**config.mk**
```make
export PLATFORM = ihp-sg13g2
export DESIGN_NAME = pipelined_rom
export DESIGN_NICKNAME = d
export VERILOG_FILES = /design/src/rtl/pipelined_rom.sv
export SDC_FILE = /design/constraint.sdc
export NUM_CORES = 1
export LEC_CHECK = 0
export ABC_CLOCK_PERIOD_IN_PS = 1100
export BUFFER_PORTS_ARGS = -buffer_cell sg13g2_buf_2
export CAP_MARGIN = 20
export CORE_ASPECT_RATIO = 1.2
export CORE_UTILIZATION = 50
export DETAILED_ROUTE_END_ITERATION = 12
export PLACE_DENSITY = 0.88
export SYNTH_ARGS = -nofsm -noshare
export SYNTH_HDL_FRONTEND = slang
export SYNTH_SLANG_ARGS = --single-unit
```
**constraint.sdc**
```tcl
create_clock -name clk -period 1.1 [get_ports clk]
set_input_delay 0.22 -clock clk [delete_from_list [all_inputs] [get_ports clk]]
set_output_delay 0.22 -clock clk [all_outputs]
set_load 0.02 [all_outputs]
```
**src/rtl/pipelined_rom.sv**
```systemverilog
// Pipelined synchronous ROM with valid/ready request and response ports.
// Path: accept -> fetch stage F -> optional retime stage G -> 2-entry response FIFO.
// The output shows the FIFO head, or the last pipeline stage directly when the FIFO is empty.
// An occupancy counter bounds the in-flight requests, so the FIFO never overflows.
// Build option: define ROM_OUT_REG_EN to add stage G. This raises latency to 2 and CAP to 3.
module pipelined_rom #(
  parameter int unsigned ADDR_WIDTH = 8,
  parameter int unsigned DATA_WIDTH = 32,
  parameter int unsigned DEPTH      = 64,
  parameter string       INIT_FILE  = ""
) (
  input  logic                  clk,
  input  logic                  rst_n,
  input  logic                  req_valid,
  output logic                  req_ready,
  input  logic [ADDR_WIDTH-1:0] req_addr,
  output logic                  resp_valid,
  input  logic                  resp_ready,
  output logic [DATA_WIDTH-1:0] resp_data,
  output logic                  resp_err
);

`ifdef ROM_OUT_REG_EN
  localparam int unsigned Cap = 3;
`else
  localparam int unsigned Cap = 2;
`endif
  localparam int unsigned IdxW = (DEPTH > 1) ? $clog2(DEPTH) : 1;
  // Each entry is {err, data}.
  localparam int unsigned EntW = DATA_WIDTH + 1;

  function automatic logic [DATA_WIDTH-1:0] default_word(input int unsigned i);
    case (i)
      0:       default_word = DATA_WIDTH'(32'h1);
      1:       default_word = DATA_WIDTH'(32'h11);
      2:       default_word = DATA_WIDTH'(32'h11);
      3:       default_word = DATA_WIDTH'(32'hF);
      4:       default_word = DATA_WIDTH'(32'hC);
      5:       default_word = DATA_WIDTH'(32'hD001);
      default: default_word = '0;
    endcase
  endfunction

  logic [DATA_WIDTH-1:0] mem [DEPTH];

  for (genvar i = 0; i < DEPTH; i++) begin : g_word
    assign mem[i] = default_word(i);
  end

  logic                  f_valid_q, f_valid_d;
  logic [EntW-1:0]       f_ent_q, f_ent_d;
`ifdef ROM_OUT_REG_EN
  logic                  g_valid_q, g_valid_d;
  logic [EntW-1:0]       g_ent_q, g_ent_d;
`endif
  logic [EntW-1:0]       fifo_q [2];
  logic [EntW-1:0]       fifo_d [2];
  logic                  rd_ptr_q, rd_ptr_d;
  logic [1:0]            cnt_q, cnt_d;
  logic [1:0]            occ_q, occ_d;
  logic                  ready_en_q, ready_en_d;

  logic                  in_range;
  logic [IdxW-1:0]       idx;
  logic [EntW-1:0]       lookup;
  logic                  last_valid;
  logic [EntW-1:0]       last_ent;
  logic                  out_valid;
  logic [EntW-1:0]       out_ent;
  logic                  accept, deq, pop, bypass, push, last_hold, wr_ptr;

  // Address range check and ROM lookup. The index is forced to 0 when the address is out of range.
  always_comb begin
    in_range = 32'(req_addr) < DEPTH;
    idx      = in_range ? req_addr[IdxW-1:0] : '0;
    lookup   = in_range ? {1'b0, mem[idx]} : {1'b1, {DATA_WIDTH{1'b0}}};
  end

`ifdef ROM_OUT_REG_EN
  assign last_valid = g_valid_q;
  assign last_ent   = g_ent_q;
`else
  assign last_valid = f_valid_q;
  assign last_ent   = f_ent_q;
`endif

  // Response outputs and request ready. These depend on registered state only.
  always_comb begin
    out_valid  = (cnt_q != 2'd0) || last_valid;
    out_ent    = (cnt_q != 2'd0) ? fifo_q[rd_ptr_q] : last_ent;
    resp_valid = out_valid;
    resp_err   = out_valid & out_ent[DATA_WIDTH];
    resp_data  = out_valid ? out_ent[DATA_WIDTH-1:0] : '0;
    req_ready  = ready_en_q && (32'(occ_q) < Cap);
  end

  // Next-state logic for the handshakes, the pipeline stages, the FIFO and the occupancy count.
  always_comb begin
    accept    = req_valid && req_ready;
    deq       = out_valid && resp_ready;
    pop       = deq && (cnt_q != 2'd0);
    bypass    = deq && (cnt_q == 2'd0);
    // The last stage moves into the FIFO unless it is consumed directly this cycle.
    push      = last_valid && !bypass && ((cnt_q != 2'd2) || pop);
    // last_hold can only be set when occ is at CAP. No accept can happen in that cycle.
    last_hold = last_valid && !bypass && !push;
    wr_ptr    = rd_ptr_q ^ cnt_q[0];

    fifo_d = fifo_q;
    if (push) fifo_d[wr_ptr] = last_ent;
    rd_ptr_d = rd_ptr_q ^ pop;
    cnt_d    = cnt_q + {1'b0, push} - {1'b0, pop};

    occ_d = occ_q;
    if (accept && !deq) occ_d = occ_q + 2'd1;
    else if (!accept && deq) occ_d = occ_q - 2'd1;

    ready_en_d = 1'b1;

`ifdef ROM_OUT_REG_EN
    g_valid_d = last_hold ? g_valid_q : f_valid_q;
    g_ent_d   = last_hold ? g_ent_q : f_ent_q;
    f_valid_d = accept || (last_hold && f_valid_q);
    f_ent_d   = accept ? lookup : f_ent_q;
`else
    f_valid_d = accept || last_hold;
    f_ent_d   = accept ? lookup : f_ent_q;
`endif
  end

  // State registers. A synchronous reset clears all in-flight state but leaves the ROM contents unchanged.
  always_ff @(posedge clk) begin
    if (!rst_n) begin
      f_valid_q  <= 1'b0;
      f_ent_q    <= '0;
`ifdef ROM_OUT_REG_EN
      g_valid_q  <= 1'b0;
      g_ent_q    <= '0;
`endif
      fifo_q     <= '{default: '0};
      rd_ptr_q   <= 1'b0;
      cnt_q      <= 2'd0;
      occ_q      <= 2'd0;
      ready_en_q <= 1'b0;
    end else begin
      f_valid_q  <= f_valid_d;
      f_ent_q    <= f_ent_d;
`ifdef ROM_OUT_REG_EN
      g_valid_q  <= g_valid_d;
      g_ent_q    <= g_ent_d;
`endif
      fifo_q     <= fifo_d;
      rd_ptr_q   <= rd_ptr_d;
      cnt_q      <= cnt_d;
      occ_q      <= occ_d;
      ready_en_q <= ready_en_d;
    end
  end

endmodule

```
==> flow_summary.toml, run 1 <==
[run_status]
outcome = "finished with violations"
violations = "negative setup slack"

[layout]
post-route-util_pct = 61.21
drive_above_1_share_pct = 17.00
syn_to_final_growth_pct = 17.00
multi_input_area_um2 = 1205
diodes = 0
num-fill-cells = 288
regArea_um2 = 1232
layout.nets = 264

[synthesis]
syn-mean-instance-area_um2 = 14.77
synth_top_area_share_pct = 42.97
synth_area_leaders = "dfrbpq_1, buf_1, o21ai_1"
syn_area_um2 = 2850
synth_area_leader_cell = "dfrbpq_1"
synth_seq_area_share_pct = 42.97
ys_ff_latch = 25
syn_inst = 193
ys_types = 30
yosysWarningCount = 1

[timing]
whs_ps = 162.8
hold_viol = 0
slew_violations = 0
finalCritPeriodShare_pct = 100.3
tightest_slew_ps = 302.3
fmax_mhz = 906.0
setup_viol = 1
max_slew_margin_pct = 87.94
rsz0062_at_grt = "true"
fin_skew_ps = 5.353
layout_min_cycle_time_ps = 1104
finalWorstSetupSlack_ps = -3.702
fanout_violations = 0

[worst_setup_path]
cp.required_ps = 880
path_class = "register to output port"
worstPathArrival_ps = 880
critPathLaunchType = "register"
worst_setup_path_end_kind = "output port"
ff2ff_path_depth = 4
cp_max_fo = 5

[grt]
grt_pass1_vias = 1249
grt_max_degree = 9
busiest_layer = "Metal2"
use_metal3_pct = 8.175
antenna_found_initial = 0
grt_use_metal4_pct = 0
grt_util_metal2_pct = 15.64
overflow = 0
grt_usage_pct = 5.718
grt_pass1_wl_mm = 7.603

[clock_tree]
cts.path.max_buffers = 2
hold_buffers = 0
cts_sinks = 25
clk_latency_ps = 200
cts_tree = "built"
clkSlewWorstSetupHoldPaths_ps = 50
htreeDepth = 2
numCtsBuffers = 5
cts-root-buf = "buf_4"

[floorplan]
taps = 0
die_x_um = 103.9
start_util_pct = 52.31
rows = 21
fp.coreArea_um2 = 5449
fp.dieH_um = 117.7
ios = 47
dieArea_um2 = 12230

[placement]
io_buffers = 22
hpwl_mm = 3.745
globalplace.congestion = 0.5285

[job]
cap_violations = 0

[route]
drc = 0
finalWirelength_mm = 4.864
wl_per_cell_um = 19.23
vias = 1264
vias_per_cell = 4.996
postRouteAntennaNets = 0
drt_iter0_drc = 73
drtPass1Iterations = 4

[worst_hold_path]
min_path_cells = 1
hp-class = "input port to register"

[power_and_ir_drop]
p_leak_nw = 149.1
vdd_drop_max_v = 0.01044
power_density_nw_per_um2 = 537.1
per-stage QoR:
| stage | instances | TNS, ps | area, um^2 | power, mW | setup slack (ps) |
|---|---|---|---|---|---|
| 2_1_floorplan | 240 | 0 | 3201 | 1.406 | 5.083 |
| 3_3_place_gp | 240 | 0 | 3150 | 1.421 | 37.36 |
| 3_5_place_dp | 240 | 0 | 3150 | 1.423 | 61.43 |
| 4_1_cts | 251 | -51.34 | 3290 | 1.791 | -17.22 |
| 5_1_grt | 253 | -515.4 | 3335 | 1.862 | -65.13 |
| 6_report | 253 | -3.702 | 3335 | 1.791 | -3.702 |
layout make-up:
cell class / instances / area share (%)
clock inverters: 3 / 0.4897
tie cells: 49 / 10.66
repair buffers: 44 / 12.79
multi-input cells: 122 / 36.13
clock buffers: 5 / 2.176
inverters: 5 / 0.8161
flip-flops and latches: 25 / 36.94
cells by family after synthesis:
kind of cell	share of synthesized area [%]
xor+xnor	2.546
simple gates	23.81
flops	42.97
other cells	0.5092
mux	4.520
compound gates	11.26
buf+inv	14.39
report_power, final:
group          internal (mW)  switching, mW  total (mW)
combinational         0.0581          0.109       0.167
sequential              1.25        0.00844        1.26
clock                  0.176          0.192       0.368
registers in the layout, indices dropped and copies added, names as in the netlist:
signal	cells
cnt_q	2
f_ent_q	6
f_valid_q	1
fifo_q	12
occ_q	2
rd_ptr_q	1
ready_en_q	1
worst max-delay path: stages, from the launching register on:
cell and delay (ps):
dfrbpq_2 190, nor2_2 120, buf_8 110, nand3_1 80, o21ai_1 60, buf_2 130
worst paths after layout:
path	startpoint	to	slack [ps]
max	cnt_q[0]	resp_data[1]	-4
min	rst_n	ready_en_q	160
max reg2reg	occ_q[1]	f_ent_q[32]	90
min reg2reg	fifo_q[15]	fifo_q[15]	300
placed cells by master, fill, tap and decap left out, types with 3 or more instances in the layout:
| cell type | count |
|---|---|
| buf_8 | 3 |
| nand3_1 | 8 |
| xor2_1 | 3 |
| tielo | 24 |
| dfrbpq_1 | 21 |
| buf_1 | 15 |
| nand3b_1 | 5 |
| nor3_1 | 3 |
| a21oi_1 | 11 |
| buf_2 | 24 |
| nor2_1 | 8 |
| inv_1 | 8 |
| nor2b_1 | 9 |
| nand2_1 | 19 |
| tiehi | 25 |
| dfrbpq_2 | 4 |
| and2_1 | 13 |
| buf_4 | 7 |
| o21ai_1 | 22 |
| mux2_1 | 6 |
routing by layer:
metal	up-vias	routed length (um)	share of wire, %
Metal5	-	0	0
Metal2	529	2779	57
Metal1	700	-	-
Metal4	0	155	3.2
Metal3	35	1929	40
cell usage after synthesis:
| master | instances |
|---|---|
| dfrbpq_1 | 25 |
| tiehi | 1 |
| mux2_2 | 1 |
| buf_2 | 1 |
| o21ai_1 | 22 |
| nand3b_1 | 5 |
| mux2_1 | 6 |
| nor2b_1 | 9 |
| a22oi_1 | 2 |
| nor3_1 | 3 |
| nand2_1 | 19 |
| buf_16 | 1 |
| nor2_1 | 9 |
| buf_1 | 30 |
| buf_4 | 5 |
| tielo | 1 |
| and2_1 | 13 |
| and4_1 | 2 |
| xnor2_1 | 2 |
| nand3_1 | 8 |
| nand2b_1 | 2 |
| nor4_2 | 1 |
| xor2_1 | 3 |
| inv_1 | 5 |
| or3_2 | 1 |
| or2_1 | 2 |
| a21oi_1 | 11 |
| buf_8 | 1 |
| or2_2 | 1 |
| dlygate4sd1_1 | 1 |
repair_timing:
item | CTS | global route
gates cloned | 0 | 0
resized for setup | 8 | 6
setup endpoints to repair | 9 | 14
pin swaps | 4 | 2
setup buffers | 3 | 2
No activity file was read; power rests on OpenSTA's default activity.
==> inputs of run 2 (changes only) <==
ABC_AREA = 1   (was not set)
CAP_MARGIN = not set   (was 20)
==> flow_summary.toml, run 2 <==
[timing]
whs_ps = 168.5
fanout_violations = 0
finalWorstSetupSlack_ps = -24.74
hold_viol = 0
fmax_mhz = 889.1
finalCritPeriodShare_pct = 102.2
fin_skew_ps = 4.664
setup_tns_ps = -136.6
slew_violations = 0
max_slew_margin_pct = 91.50
rsz0062_at_grt = "true"
layout_min_cycle_time_ps = 1125
tightest_slew_ps = 213.0
setup_viol = 10

[layout]
drive_above_1_share_pct = 16.49
layout.nets = 290
diodes = 0
mostFrequentLayoutCell = "nor2_1"
regArea_um2 = 1230
syn_to_final_growth_pct = 21.27
post-route-util_pct = 62.32
largestRegisters = "fifo_q x12, f_ent_q x6"
multi_input_area_um2 = 1105
final_cell_mix = "nor2_1, inv_1, nand2_1, tiehi"
largest_reg_flops = 12
num-fill-cells = 317
regMostFlops = "fifo_q"

[clock_tree]
clk_latency_ps = 190
cts.path.max_buffers = 2
htreeDepth = 2
cts-root-buf = "buf_4"
numCtsBuffers = 5
clkSlewWorstSetupHoldPaths_ps = 50
cts_sinks = 25
cts_tree = "built"

[worst_setup_path]
crit_chain = "nor2_2 -> nand2_2 -> buf_4 -> o21ai_1 -> buf_2"
slowest_stage = "dfrbpq_2"
crit_start = "cnt_q[1]"
r2r_start = "cnt_q[0]"
cp.required_ps = 880
worstPathArrival_ps = 900
path_delay_family = "buffers and inverters"
critPathLaunchType = "register"
crit_end = "resp_data[1]"
timing.rr.end = "fifo_q[33]"
cp_num_cells = 5
worst_setup_path_end_kind = "output port"
cp_max_fo = 4
ff2ff_path_depth = 10
path_buf_inv = 2
path_class = "register to output port"
max_stage_delay_ps = 200
regToRegSetupSlack_ps = 0

[synthesis]
ys_ff_latch = 25
synth_comb_area_leader = "simple AND/OR/NAND/NOR gates"
yosysWarningCount = 1
yosys-mux-area-fraction_pct = 0
synth_compound_area_share_pct = 11.07
synth-xor-area-share_pct = 1.600
synth_common_cells = "nor2_1, nand2_1, buf_1, inv_1, dfrbpq_1"
synth_area_leaders = "dfrbpq_1, nor2_1, nand2_1"
ys_types = 21
synth_seq_area_share_pct = 45.00
syn-mean-instance-area_um2 = 12.54
syn_area_um2 = 2722
synth_top_area_share_pct = 45.00
synth_simple_gate_area_share_pct = 27.00
synth_area_leader_cell = "dfrbpq_1"
syn_inst = 217
yosysMostFrequentCell = "nor2_1"
synthFlopType = "dfrbpq_1"

[placement]
io_buffers = 22
globalplace.congestion = 0.4906
hpwl_mm = 3.803

[grt]
grt_pass1_wl_mm = 7.603
grt_max_degree = 9
grt_pass1_vias = 1255
grt_usage_pct = 5.743
antenna_found_initial = 0
overflow = 0

[route]
drtPass1Iterations = 4
vias_per_cell = 4.735
drc = 0
drt_iter0_drc = 110
postRouteAntennaNets = 0
vias = 1321
finalWirelength_mm = 4.801
wl_per_cell_um = 17.21

[power_and_ir_drop]
p_leak_nw = 132.6
pwr-share-seq_pct = 58.4
vdd_drop_max_v = 0.004144
p_int_mw = 1.745
fin_total_pwr_mw = 2.343
netSwitchingPower_mw = 0.5980
power_density_nw_per_um2 = 710.0
swShare_pct = 25.52
p_clk_share_pct = 15.9
pwr-share-comb_pct = 25.7

[floorplan]
fp.coreArea_um2 = 5296
dieArea_um2 = 11850
ios = 47
start_util_pct = 51.39
die_x_um = 102.4
taps = 0
fp.dieH_um = 115.8
rows = 21

[job]
cap_violations = 0

[worst_hold_path]
hp-class = "input port to register"

[run_status]
violations = "negative setup slack"
outcome = "finished with violations"
run 2: power groups by stage:
| stage | clock (mW) | sequential (mW) | combinational, mW |
|---|---|---|---|
| after floorplan | 0 | 1.39 | 0.371 |
| after global placement | 0 | 1.39 | 0.475 |
| after detailed placement | 0 | 1.40 | 0.487 |
| after CTS | 0.382 | 1.37 | 0.573 |
| after global routing | 0.414 | 1.37 | 0.671 |
| final | 0.373 | 1.37 | 0.602 |
run 2: cell type report:
cell class | instances | area share (%)
tie | 49 | 10.78
clock buffer | 5 | 2.199
inverter | 27 | 4.508
clock inverter | 3 | 0.4948
timing repair buffer | 41 | 11.27
multi-input combinational | 129 | 33.48
sequential | 25 | 37.27
run 2: logic make-up after synthesis:
group,Yosys count
xor gates and xnor gates,3
buffers and inverters,61
AOI/OAI and AO/OA,33
DFF,25
and+or+nand+nor,93
other,2
run 2: how the worst min path moves through the flow:
stage                      from          end  cells past startpoint
floorplan                 rst_n   ready_en_q                      0
detailed placement  f_ent_q[15]  f_ent_q[15]                      2
global route              rst_n   ready_en_q                      1
global placement    f_ent_q[15]  f_ent_q[15]                      2
CTS                       rst_n   ready_en_q                      1
finish                    rst_n   ready_en_q                      1
run 2: what timing repair did:
action | in CTS | in global routing
gates resized for setup | 5 | 8
hold buffers | 0 | 0
setup buffers | 8 | 0
setup endpoints to repair | 9 | 25
pin swaps | 3 | 1
run 2: routing by layer:
metal   up-vias  wire, um  track usage [%]
Metal4        0       152                0
Metal1      749         -                -
Metal2      544      2851            17.25
Metal3       28      1796            7.126
Metal5        -         0                0
run 2: metrics by stage:
step                      worst slack [ps]  std cells  instance area [um^2]
after CTS                           -21.30        279                  3277
after floorplan                      7.109        264                  3074
after global placement               68.01        263                  3097
final                               -24.74        279                  3300
after global routing                -120.9        279                  3300
after detailed placement             25.07        263                  3097
